## src/rtl/score_pkg.sv

```systemverilog
// Shared types and helpers for the multi-channel score accumulator.
// sat_add works on operands up to MAX_W bits, so WIDTH must not exceed MAX_W.
package score_pkg;

   localparam int MAX_W = 32;

   // Width of a channel index; a two-channel design still needs one bit.
   function automatic int lead_w(input int n);
      return (n > 2) ? $clog2(n) : 1;
   endfunction

   // Adds two w-bit values held in MAX_W-bit containers.
   // Returns {ovf, result}; ovf is the carry out of bit w-1.
   // When sat is set, an overflowing result clamps to all ones.
   // Otherwise it wraps modulo 2^w.
   function automatic logic [MAX_W:0] sat_add(input logic [MAX_W-1:0] a,
                                              input logic [MAX_W-1:0] b,
                                              input int               w,
                                              input logic             sat);
      logic [MAX_W:0] one;
      logic [MAX_W:0] mask;
      logic [MAX_W:0] sum;
      logic [MAX_W:0] res;
      logic           carry;
      one   = {{MAX_W{1'b0}}, 1'b1};
      mask  = (one << w) - one;
      sum   = {1'b0, a} + {1'b0, b};
      carry = |(sum & ~mask);
      res   = (carry && sat) ? mask : (sum & mask);
      return {carry, res[MAX_W-1:0]};
   endfunction

endpackage

```

## src/rtl/score_accumulator_rr_arbiter.sv

```systemverilog
// Round-robin arbiter for the shared score adder.
// Each cycle the arbiter grants at most one requester.
// The search starts one past the last winner and wraps around.
// The pointer only moves when a grant is actually issued.
module rr_arbiter
   import score_pkg::*;
#(
   parameter int N = 2
)(
   input  logic                  clk,
   input  logic                  CLR,
   input  logic [N-1:0]          req,
   output logic [N-1:0]          gnt,
   output logic [lead_w(N)-1:0]  gnt_idx
);

   localparam int IW = lead_w(N);

   logic [IW-1:0] ptr_q;
   logic [IW-1:0] ptr_d;
   logic          anyGnt;
   int            slot;

   // Circular priority search starting at ptr_q+1; the first requester found wins.
   always_comb begin
      gnt     = '0;
      gnt_idx = '0;
      anyGnt  = 1'b0;
      slot    = 0;
      for (int k = 1; k <= N; k++) begin
         slot = int'(ptr_q) + k;
         if (slot >= N) begin
            slot = slot - N;
         end
         if (!anyGnt && req[slot]) begin
            anyGnt       = 1'b1;
            gnt[slot]    = 1'b1;
            gnt_idx      = IW'(slot);
         end
      end
      ptr_d = anyGnt ? gnt_idx : ptr_q;
   end

   // The pointer resets to the last index, which gives channel 0 first priority.
   always_ff @(posedge clk or posedge CLR) begin
      if (CLR) begin
         ptr_q <= IW'(N - 1);
      end else begin
         ptr_q <= ptr_d;
      end
   end

endmodule

```

## src/rtl/score_accumulator.sv

```systemverilog
// Multi-channel score accumulator.
// Each channel holds one pending addend in a one-entry buffer.
// A single adder, granted round-robin, commits one pending addend per cycle.
// Overflow and dropped-request flags are sticky until CLR or CLR_CH.
// LEAD is the index of the highest score, taken from the previous cycle's Q.
module score_accumulator
   import score_pkg::*;
#(
   parameter int WIDTH    = 8,
   parameter int CHANNELS = 2,
   parameter bit SATURATE = 1'b1
)(
   input  logic                         clk,
   input  logic                         CLR,
   input  logic [CHANNELS-1:0]          LD,
   input  logic [CHANNELS*WIDTH-1:0]    D,
   input  logic [CHANNELS-1:0]          CLR_CH,
   output logic [CHANNELS-1:0]          RDY,
   output logic [CHANNELS*WIDTH-1:0]    Q,
   output logic [CHANNELS-1:0]          OVF,
   output logic [CHANNELS-1:0]          DROP,
   output logic [lead_w(CHANNELS)-1:0]  LEAD
);

   localparam int LW = lead_w(CHANNELS);

   logic [CHANNELS-1:0]       pendV;
   logic [CHANNELS*WIDTH-1:0] pendAll;
   logic [CHANNELS-1:0]       req;
   logic [CHANNELS-1:0]       gnt;
   logic [LW-1:0]             gntIdx;

   logic [WIDTH-1:0]          addA;
   logic [WIDTH-1:0]          addB;
   logic [WIDTH-1:0]          addSum;
   logic                      addOvf;
   logic [MAX_W:0]            addRes;

   logic [LW-1:0]             leadIdx_q;
   logic [LW-1:0]             leadIdx_d;
   logic [WIDTH-1:0]          leadBest;

   // A channel being cleared this cycle must not win the adder.
   // Masking it here also keeps the round-robin pointer where it was.
   assign req = pendV & ~CLR_CH;
   assign RDY = ~pendV;

   rr_arbiter #(
      .N(CHANNELS)
   ) u_arb (
      .clk     (clk),
      .CLR     (CLR),
      .req     (req),
      .gnt     (gnt),
      .gnt_idx (gntIdx)
   );

   // Shared adder: select the granted channel's score and addend, then add once.
   always_comb begin
      addA = '0;
      addB = '0;
      for (int c = 0; c < CHANNELS; c++) begin
         if (gntIdx == LW'(c)) begin
            addA = Q[c*WIDTH +: WIDTH];
            addB = pendAll[c*WIDTH +: WIDTH];
         end
      end
      addRes = sat_add(MAX_W'(addA), MAX_W'(addB), WIDTH, SATURATE);
      addOvf = addRes[MAX_W];
      addSum = addRes[WIDTH-1:0];
   end

   for (genvar i = 0; i < CHANNELS; i++) begin : g_ch
      logic [WIDTH-1:0] score_q;
      logic [WIDTH-1:0] score_d;
      logic [WIDTH-1:0] pend_q;
      logic [WIDTH-1:0] pend_d;
      logic             pendV_q;
      logic             pendV_d;
      logic             ovf_q;
      logic             ovf_d;
      logic             drop_q;
      logic             drop_d;

      // Channel next state: a clear beats a commit and a capture.
      // A commit always frees the buffer.
      // A new LD is captured only into an empty buffer; otherwise it is dropped.
      always_comb begin
         score_d = score_q;
         pend_d  = pend_q;
         pendV_d = pendV_q;
         ovf_d   = ovf_q;
         drop_d  = drop_q;
         if (CLR_CH[i]) begin
            score_d = '0;
            ovf_d   = 1'b0;
            drop_d  = 1'b0;
            pendV_d = 1'b0;
         end else begin
            if (gnt[i]) begin
               score_d = addSum;
               ovf_d   = ovf_q | addOvf;
               pendV_d = 1'b0;
            end
            if (LD[i]) begin
               if (pendV_q) begin
                  drop_d = 1'b1;
               end else begin
                  pend_d  = D[i*WIDTH +: WIDTH];
                  pendV_d = 1'b1;
               end
            end
         end
      end

      // Channel state registers; CLR discards any pending request immediately.
      always_ff @(posedge clk or posedge CLR) begin
         if (CLR) begin
            score_q <= '0;
            pend_q  <= '0;
            pendV_q <= 1'b0;
            ovf_q   <= 1'b0;
            drop_q  <= 1'b0;
         end else begin
            score_q <= score_d;
            pend_q  <= pend_d;
            pendV_q <= pendV_d;
            ovf_q   <= ovf_d;
            drop_q  <= drop_d;
         end
      end

      assign Q[i*WIDTH +: WIDTH]       = score_q;
      assign pendAll[i*WIDTH +: WIDTH] = pend_q;
      assign pendV[i]                  = pendV_q;
      assign OVF[i]                    = ovf_q;
      assign DROP[i]                   = drop_q;
   end

   // Argmax over the registered scores.
   // Only a strictly greater score replaces the current leader, so ties keep the lowest index.
   always_comb begin
      leadIdx_d = '0;
      leadBest  = '0;
      for (int c = 0; c < CHANNELS; c++) begin
         if (Q[c*WIDTH +: WIDTH] > leadBest) begin
            leadBest  = Q[c*WIDTH +: WIDTH];
            leadIdx_d = LW'(c);
         end
      end
   end

   // The leader index is registered, so it trails Q by one cycle.
   always_ff @(posedge clk or posedge CLR) begin
      if (CLR) begin
         leadIdx_q <= '0;
      end else begin
         leadIdx_q <= leadIdx_d;
      end
   end

   assign LEAD = leadIdx_q;

endmodule

```

## config.mk

```make
export PLATFORM = asap7
export DESIGN_NAME = score_accumulator
export DESIGN_NICKNAME = d
export VERILOG_FILES = /design/src/rtl/score_pkg.sv /design/src/rtl/score_accumulator_rr_arbiter.sv /design/src/rtl/score_accumulator.sv
export SDC_FILE = /design/constraint.sdc
export NUM_CORES = 1
export LEC_CHECK = 0
export ABC_CLOCK_PERIOD_IN_PS = 433
export BUFFER_PORTS_ARGS = -buffer_cell BUFx2_ASAP7_75t_R
export CAP_MARGIN = 30
export CORE_ASPECT_RATIO = 0.8
export CORE_UTILIZATION = 38
export CORNER = BC
export DETAILED_ROUTE_END_ITERATION = 10
export HOLD_SLACK_MARGIN = 5.0
export PLACE_DENSITY = 0.68
export SYNTH_ARGS = -nofsm -noshare
export SYNTH_HDL_FRONTEND = slang
export SYNTH_SLANG_ARGS = --single-unit
```

## constraint.sdc

```tcl
# times in ps, capacitances in fF
create_clock -name clk -period 433 [get_ports clk]
set_input_delay 86.6 -clock clk [delete_from_list [all_inputs] [get_ports clk]]
set_output_delay 86.6 -clock clk [all_outputs]
set_load 2 [all_outputs]
```

# Yosys cells after proc, flatten, opt, wreduce, memory -nomap -nowiden

Cells that the tools add are included.

Bitwise logic cells: 10
Magnitude comparators: 8
Divide/modulo/power cells: 0
Shifts and indexed selects: 0
Reduce and logical (&&, ||, !) cells: 15
Muxes and demuxes: 45
Multipliers: 0
Add/subtract/negate cells: 5
Equal/unequal tests: 0

Operators by type and width:

| operator                                                               | count |
|---|---|
| 32-bit by 1-bit >= comparator with 1-bit output, second input constant | 2 |
| 32-bit by 3-bit >= comparator with 1-bit output, second input constant | 2 |
| 32-bit by 3-bit < comparator with 1-bit output, second input constant  | 2 |
| 32-bit two-way mux                                                     | 2 |
| 8-bit two-way mux                                                      | 8 |
| 32-bit by 3-bit subtractor with 32-bit output, second input constant   | 2 |
| 1-bit two-way mux                                                      | 31 |
| 25-bit OR reduction                                                    | 1 |
| 2-bit nonzero test                                                     | 6 |
| 8-bit by 8-bit adder with 9-bit output                                 | 1 |
| 8-bit by 1-bit > comparator with 1-bit output, second input constant   | 1 |
| 8-bit > comparator                                                     | 1 |
| 3-bit AND reduction                                                    | 2 |
| 2-bit two-way mux                                                      | 2 |
| 1-bit inverter                                                         | 4 |
| 2-bit inverter                                                         | 2 |
| 2-bit AND reduction                                                    | 2 |
| 1-bit by 2-bit adder with 3-bit output, second input constant          | 1 |
| 1-bit logical AND                                                      | 3 |
| 1-bit by 1-bit adder with 2-bit output, second input constant          | 1 |
| 2-bit AND                                                              | 1 |
| 1-bit demux with 1-bit select                                          | 2 |
| 1-bit OR                                                               | 2 |
| 2-bit OR                                                               | 1 |
| 1-bit zero test                                                        | 1 |

Bits in read-only memories: 0
Output and inout port bits: 23
Input port bits: 22
Logic and storage cells: 95
Memories: 0
Latch bits: 0
Register bits: 40
RAM bits: 0

# Logic depth before layout (Yosys ltp)

Gate-level depths: netlist of the first run.

Depth in word-level cells: 16
Mapped depth: 14
Depth with buffers taken out: 10

# Hierarchy

Synthesis of the first run repeated with hierarchy kept, for this count alone.

Cell total of the unflattened synthesis: 294
Area, all modules: 39.570 sq um

Modules (own cells, without submodules):

| module            | instances | sequential area each (sq um) | cells an instance | area each (sq um) |
|---|---|---|---|---|
| score_accumulator | 1         | 14.784                       | 285               | 38.477 |
| rr_arbiter        | 1         | 0.379                        | 9                 | 1.094 |

# Worst setup path before layout of the first run

OpenSTA, ideal clock, no wires.

Path kind: input to register
Start: in CLR_CH[0]
End: reg g_ch[0].score_q[2]
Slack: 47.4 ps
Setup time: 5.9 ps
Cell stages on the path: 14
Arrival: 379.7 ps
Data required time: 427.1 ps
Path buffers: 4
Cells stage by stage: OR3x1 > BUFx6f > NAND2x1 > BUFx6f > BUFx2 > AOI21x1 > FAx1 > AO211x2 > AND4x1 > AOI211x1 > OR2x2 > BUFx6f > OR3x1 > OA211x2

Cells in the longest elaborated chain, start to end: 15
Elaborated cells between the ends (all ways): 24
Classes of those cells: add/sub: 1; mux: 16; bitwise: 3; reduce/logical: 4

Ends and longest elaborated chain:

| element                                              | RTL line                           | source |
|---|---|---|
| start, declared                                      | score_accumulator.sv:17            | `input logic [CHANNELS-1:0] CLR_CH,` |
| 2-bit inverter                                       | score_accumulator.sv:45            | `assign req = pendV & ~CLR_CH;` |
| 2-bit AND                                            | score_accumulator.sv:45            |  |
| 1-bit two-way mux (implied by the code) (3 in a row) | score_accumulator_rr_arbiter.sv:35 | `if (!anyGnt && req[slot]) begin` |
| 1-bit two-way mux                                    | score_accumulator_rr_arbiter.sv:35 |  |
| 1-bit zero test                                      | score_accumulator_rr_arbiter.sv:35 |  |
| 1-bit logical AND                                    | score_accumulator_rr_arbiter.sv:35 |  |
| 1-bit two-way mux                                    | score_accumulator_rr_arbiter.sv:35 |  |
| 8-bit two-way mux                                    | score_accumulator.sv:63            | `if (gntIdx == LW'(c)) begin` |
| 8-bit by 8-bit adder with 9-bit output               | score_pkg.sv:27                    | `sum = {1'b0, a} + {1'b0, b};` |
| 25-bit OR reduction                                  | score_pkg.sv:28                    | `carry = \|(sum & ~mask);` |
| 8-bit two-way mux                                    | score_pkg.sv:29                    | `res = (carry && sat) ? mask : (sum & mask);` |
| 8-bit two-way mux                                    | score_accumulator.sv:100           | `if (gnt[i]) begin` |
| 8-bit two-way mux                                    | score_accumulator.sv:94            | `if (CLR_CH[i]) begin` |
| end signal, assigned                                 | score_accumulator.sv:125           | `score_q <= score_d;` |
| end, declared                                        | score_accumulator.sv:74            | `logic [WIDTH-1:0] score_q;` |

Several ways; a longest one is shown, not always the timed one. The select of a mux whose other input is x is not followed.
A chain may end at the register's enable or synchronous reset.

# Worst setup path after layout of the first run

Start: reg g_ch[1].pendV_q
End: reg g_ch[0].score_q[4]

Cells in the longest elaborated chain, start to end: 14
Elaborated cells between the ends (all ways): 23
Classes of those cells: add/sub: 1; mux: 16; bitwise: 2; reduce/logical: 4

Ends and longest elaborated chain:

| element                                              | RTL line                           | source |
|---|---|---|
| start, declared                                      | score_accumulator.sv:78            | `logic pendV_q;` |
| start signal, assigned                               | score_accumulator.sv:127           | `pendV_q <= pendV_d;` |
| 2-bit AND (*)                                        | score_accumulator.sv:45            |  |
| 1-bit two-way mux (implied by the code) (3 in a row) | score_accumulator_rr_arbiter.sv:35 |  |
| 1-bit two-way mux                                    | score_accumulator_rr_arbiter.sv:35 |  |
| 1-bit zero test                                      | score_accumulator_rr_arbiter.sv:35 |  |
| 1-bit logical AND                                    | score_accumulator_rr_arbiter.sv:35 |  |
| 1-bit two-way mux                                    | score_accumulator_rr_arbiter.sv:35 |  |
| 8-bit two-way mux                                    | score_accumulator.sv:63            |  |
| 8-bit by 8-bit adder with 9-bit output               | score_pkg.sv:27                    |  |
| 25-bit OR reduction                                  | score_pkg.sv:28                    |  |
| 8-bit two-way mux                                    | score_pkg.sv:29                    |  |
| 8-bit two-way mux                                    | score_accumulator.sv:100           |  |
| 8-bit two-way mux                                    | score_accumulator.sv:94            |  |

Every way passes the cells marked *; elsewhere a longest branch is shown, timed or not. The select of a mux whose other input is x is not followed.

==> flow_summary.ini, run 1 <==
[sta]
rsz0062_at_grt = no
max-slew-margin-rel = 0.622
tightest_slew_ps = 121
period_needed_ps = 347
hold_viol_final = 0
skew_ps = 2.88
period_share = 0.802
tns_ps = 0
maxSlewViolCount = 0
setup-violations-final = 0
clock.fmax_mhz = 2880

[clocking]
cts_max_level = 2
cts.clk_slew.worst_paths_ps = 18
cts_buffers = 5
clock-sinks = 40
cts_hold_buf = 0
clock_latency_ps = 43
root_buffer = BUFx4
clk_path_buf_depth = 2
cts_tree = built
post_cts_resized = 0
postCtsSetupRepairBufs = 0

[synth]
ys_ff_latch = 40
synth_top_flop_cell = DFFASRHQNx1
netlist_area_sq_um = 43.5
synth_top_area_share = 0.349
synth_top_cell_by_area = DFFASRHQNx1
ys_seq_area_frac = 0.349
ys_async_sr_fraction = 1.00
yosys_warnings = 1
synthTopCellsByCount = DFFASRHQNx1, INVx1, AO21x1
post-synth-top-count-cell = DFFASRHQNx1
ys_types = 34
synth.area.top_cells = DFFASRHQNx1, OA21x2, AO21x1, XNOR2x2, NAND2x1
syn_inst = 323
syn_area_per_cell_sq_um = 0.135

[layout]
stdcell_area_sq_um = 49.8
n_antenna_cell = 0
drive_above_1_share = 0.414
final_net_count = 418
area_delta_synth_final_pct = 14.4
postLayoutCoreUtil = 0.441
seqCellArea_sq_um = 15.2
multi_input_area_sq_um = 25.0
fillers = 599

[global_route]
grt_pass1_vias = 2897
gr-total-overflow = 0
grt_max_degree = 23
grt_pass1_wl_microns = 1440
grt_usage = 0.0693

[worst_setup_path]
cp_max_fo = 20
required_ps = 471
startpoint_type = flip-flop
criticalPathCategory = reg2reg
crit_family = simple AND/OR/NAND/NOR gates
crit_path_max_incr_delay_ps = 57
crit_arrival_ps = 385
cp_slowest_cell = DFFASRHQNx1
end_kind = flip-flop
cp_num_buf_inv = 0
crit_chain = NOR2x2 -> AND2x2 -> OA21x2 -> FAx1 -> AO211x2 -> AND4x1 -> AOI211x1 -> OR2x2 -> OR3x1 -> OA211x2

[pwr]
power_leakage_nw = 27.2
p_int_w = 0.000315
peakVddDrop_v = 0.00231
combPwrFrac = 0.481
p_per_area_nw_per_um2 = 9960
seq_power_share = 0.341
p_switching_w = 0.000181
p_sw_frac = 0.365
p_clk_frac = 0.177

[outcome]
outcome = finished clean

[die]
design.core.area_sq_um = 113
die_h_microns = 11.6
io_pins = 45
initial_core_util = 0.386
rows = 35
die_w_microns = 14.0
dieArea_sq_um = 162

[detailed_routing]
wl_microns = 913
ant_nets = 0
wl_per_cell_microns = 1.96
drt_first_pass_iters = 4
drcViolationCount = 0
drt_iter0_drc = 59
post_drt_via_cell_ratio = 6.91
num_vias = 3221

[placed_design]
placed_cell_area_sq_um = 48.9
io_buffers = 44
gp_congestion = 0.586
dp_hpwl_microns = 724

[flow_run]
maxCapViolCount = 0

[worst_hold_path]
hold_path_class = reg2reg
worst reg2reg max path: cells and delay by family (launching register included):
| kind | cells | stage delay [ps] |
|---|---|---|
| AND/OR/NAND/NOR | 5 | 160 |
| adder cells (fa/ha/maj) | 1 | 27 |
| AO/OA/AOI/OAI | 4 | 99 |
| flip-flops | 1 | 57 |
placed cells by master, fill, tap and decap left out, types with 2 or more instances in the layout:
cell type    count
AND2x2          18
AND3x1           7
AND4x1           6
AO211x2          3
AO21x1          29
AO221x1          4
AO22x1           3
AOI211x1         2
AOI21x1          5
BUFx2           46
BUFx3            5
BUFx4            5
DFFASRHQNx1     40
INVx1           31
MAJx2            8
NAND2x1         26
NOR2x1           2
OA211x2         16
OA21x2          25
OA31x2           3
OAI21x1          4
OR2x2           10
OR3x1           21
OR4x1            8
TIEHIx1         40
XNOR2x2         15
XOR2x2           7
area by class of cell:
class	count	share of cell area
Multi-Input combinational cell	228	0.502
Sequential cell	40	0.305
Timing Repair Buffer	49	0.0732
Tap cell	70	0.0410
Tie cell	40	0.0352
Inverter	31	0.0272
Clock buffer	8	0.0167
registers in the layout (all words and copies together), names as in the netlist:
signal,count
LEAD,1
g_ch.drop_q,2
g_ch.ovf_q,2
g_ch.pendV_q,2
g_ch.pend_q,16
g_ch.score_q,16
u_arb.ptr_q,1
final timing paths:
path,startpoint,end,slack [ps],depth (start not counted)
min reg2reg,u_arb.ptr_q,u_arb.ptr_q,48,1
min in group asynchronous,CLR,g_ch[0].pend_q[1],68,2
max reg2reg,g_ch[1].pendV_q,g_ch[0].score_q[4],86,10
max in group asynchronous,CLR,u_arb.ptr_q,271,3
max,g_ch[1].pendV_q,g_ch[0].score_q[4],86,10
min,u_arb.ptr_q,u_arb.ptr_q,48,1
stage by stage:
stage	total power [W]	worst slack (ps)	hold WS, ps	std cells
floorplan	0.000382	47.4	45.2	362
global placement	0.000408	56.9	47.7	458
detailed placement	0.000410	50.7	47.5	458
CTS	0.000497	91.0	47.6	466
global route	0.000513	75.8	49.7	466
finish	0.000495	85.9	48.2	466
routing by layer:
layer | part of all wire | wire length [microns] | track usage | vias to the layer above
M6 | 0 | 0 | 0 | 0
M7 | 0 | 0 | 0 | -
M1 | - | - | - | 1215
M5 | 0.025 | 23 | 0.0165 | 0
M2 | 0.43 | 392 | 0.181 | 1761
M3 | 0.43 | 396 | 0.119 | 216
M4 | 0.11 | 101 | 0.0254 | 29
power by group through the flow:
| stage | sequential (W) | clock, W | combinational, W |
|---|---|---|---|
| finish | 0.000169 | 0.0000879 | 0.000238 |
| global route | 0.000171 | 0.0000939 | 0.000249 |
| CTS | 0.000168 | 0.0000900 | 0.000239 |
| detailed placement | 0.000171 | 0 | 0.000239 |
| global placement | 0.000171 | 0 | 0.000237 |
| floorplan | 0.000163 | 0 | 0.000219 |
logic make-up after synthesis:
group                      after synthesis  share of synthesized area
AOI/OAI and AO/OA                       96                      0.252
xor gates and xnor gates                22                     0.0811
adders and majority gates                9                     0.0288
buffers and inverters                   54                     0.0764
DFF                                     40                      0.349
other                                    1                    0.00101
and+or+nand+nor                        101                      0.212
(Power assumes the default switching activity.)
==> run 2: changes to the inputs <==
- ABC_CLOCK_PERIOD_IN_PS: 433 -> 293
- PLACE_DENSITY: 0.68 -> 0.7
- clock period: 433 -> 293 ps (I/O delays scaled with it)
==> run 2 against run 1 <==
Compared with the run above:
- the flow now finishes with violations (negative setup slack)
- routed wire length rose by 7.7%
- combinational power up 67%
- worst hold slack worse by 21 ps
- clock skew increased by 0.50 ps
- largest cell class unchanged
- highest routed layer unchanged
==> flow_summary.ini, run 2 (synthesis gave the netlist of run 1 again) <==
[sta]
tightest_slew_ps = 115
setup-violations-final = 1
setup_ws_ps = -1.18
period_needed_ps = 294
skew_ps = 3.38
maxSlewViolCount = 0
clock.fmax_mhz = 3400
max-slew-margin-rel = 0.641
whs_ps = 27.3
period_share = 1.00
hold_viol_final = 0
rsz0062_at_grt = yes

[layout]
final_net_count = 446
n_antenna_cell = 0
final_common_cell = BUFx2
final_cell_mix = BUFx2, DFFASRHQNx1, TIEHIx1
seqCellArea_sq_um = 15.2
reg_top3 = g_ch.pend_q: 16 flops, g_ch.score_q: 16 flops
area_delta_synth_final_pct = 20.9
fillers = 607
stdcell_area_sq_um = 52.6
multi_input_area_sq_um = 25.3
drive_above_1_share = 0.456

[global_route]
grt_usage = 0.0741
gr-total-overflow = 0
grt_pass1_wl_microns = 1560
grt_max_degree = 41
grt_pass1_vias = 3108

[clocking]
postCtsSetupRepairBufs = 0
clock_latency_ps = 43
cts.clk_slew.worst_paths_ps = 19
root_buffer = BUFx4
cts_tree = built
cts_hold_buf = 0
cts_buffers = 5
clk_path_buf_depth = 2
clock-sinks = 40
cts_max_level = 2

[worst_hold_path]
whs_endpoint = g_ch[0].pend_q[4]
hold_start = D[4]
hold_path_class = in2reg
hold_depth = 2

[worst_setup_path]
crit_start = g_ch[1].pendV_q
cp_max_fo = 3
rrSetupSlack_ps = -1
r2r-start = g_ch[1].pendV_q
crit_arrival_ps = 332
startpoint_type = flip-flop
end_kind = flip-flop
r2r.worst_path.cells = 10
r2r-end = g_ch[0].score_q[4]
criticalPathCategory = reg2reg
required_ps = 331

[detailed_routing]
ant_nets = 0
wl_m3_microns = 436
drt_first_pass_iters = 6
drt_iter0_drc = 41
drcViolationCount = 0
route.m4.wl_microns = 119
wl_per_cell_microns = 1.99
post_drt_via_cell_ratio = 6.90
wl_microns = 983
num_vias = 3402
wl_m2_microns = 405

[die]
die_w_microns = 14.0
dieArea_sq_um = 162
die_h_microns = 11.6
io_pins = 45
design.core.area_sq_um = 113
rows = 35
initial_core_util = 0.386

[placed_design]
gp_congestion = 0.649
dp_hpwl_microns = 780
placed_cell_area_sq_um = 51.6
io_buffers = 44

[pwr]
p_per_area_nw_per_um2 = 14700
power_leakage_nw = 30.5
peakVddDrop_v = 0.00339

[flow_run]
maxCapViolCount = 0

[outcome]
violations = negative setup slack
outcome = finished with violations
[run 2: changes by cell type in the layout (fill, tap and decap cells not counted)]
cell     before  now
BUFx3         5   29
BUFx6f        0    3
AND2x2       18   17
AND2x4        0    1
BUFx12        0    1
BUFx2        46   45
BUFx8         1    0
NAND2x1      26   25
NAND2x2       0    1
NOR3x1        1    0
NOR3x2        0    1
OR2x2        10   11
[run 2: how the worst max path moves through the flow]
stage	slack (ps)	endpoint
3_3_place_gp	-22	g_ch[0].score_q[4]
3_5_place_dp	-26	g_ch[0].score_q[4]
5_1_grt	-8	g_ch[0].score_q[4]
2_1_floorplan	-52	g_ch[0].score_q[2]
4_1_cts	-0.4	g_ch[0].score_q[4]
6_report	-1	g_ch[0].score_q[4]
[run 2: critical path: stages, from the launching register on]
cell         delay, ps
DFFASRHQNx1         55
OR2x2               24
OR3x1               21
OA21x2              15
FAx1                27
AO211x2             24
AND4x1              26
AO221x1             25
XNOR2x2             27
OR3x1               20
OA211x2             25
[run 2: power breakdown]
group / total, W / internal (W) / leakage, nW / switching, W
sequential: 0.000241 / 0.000200 / 4.55 / 0.0000411
clock: 0.000134 / 0.0000683 / 0.652 / 0.0000661
combinational: 0.000397 / 0.000225 / 25.3 / 0.000172
total: 0.000773 / 0.000493 / 30.5 / 0.000280
[run 2: what timing repair did]
action                                  CTS  global route
endpoints found under the setup margin    4            11
resized for setup                         0             1
pin swaps                                 4             4
gates cloned                              0             1
[run 2: layout make-up]
class,count,area share
multi-input cells,229,0.481
flip-flops and latches,40,0.288
repair buffers,76,0.117
well taps,70,0.0388
tie cells,40,0.0333
inverters,31,0.0258
clock buffers,7,0.0155
[run 2: metal layers]
metal / vias up / share of wire / track usage
M7: - / 0 / 0
M6: 0 / 0 / 0
M5: 0 / 0.023 / 0.0149
M4: 32 / 0.12 / 0.0268
M3: 232 / 0.44 / 0.133
M2: 1868 / 0.41 / 0.189
M1: 1270 / - / -
[run 2: per-stage QoR]
step                      setup TNS (ps)  total power [W]  utilization  instances  setup WS, ps
after floorplan                     -534         0.000565            -        362         -52.0
after global placement              -198         0.000631        0.457        485         -22.1
after detailed placement            -270         0.000637        0.457        485         -26.3
after CTS                         -0.365         0.000769        0.465        492        -0.365
after global routing               -30.2         0.000798        0.467        493         -7.80
final                              -1.18         0.000773        0.467        493         -1.18
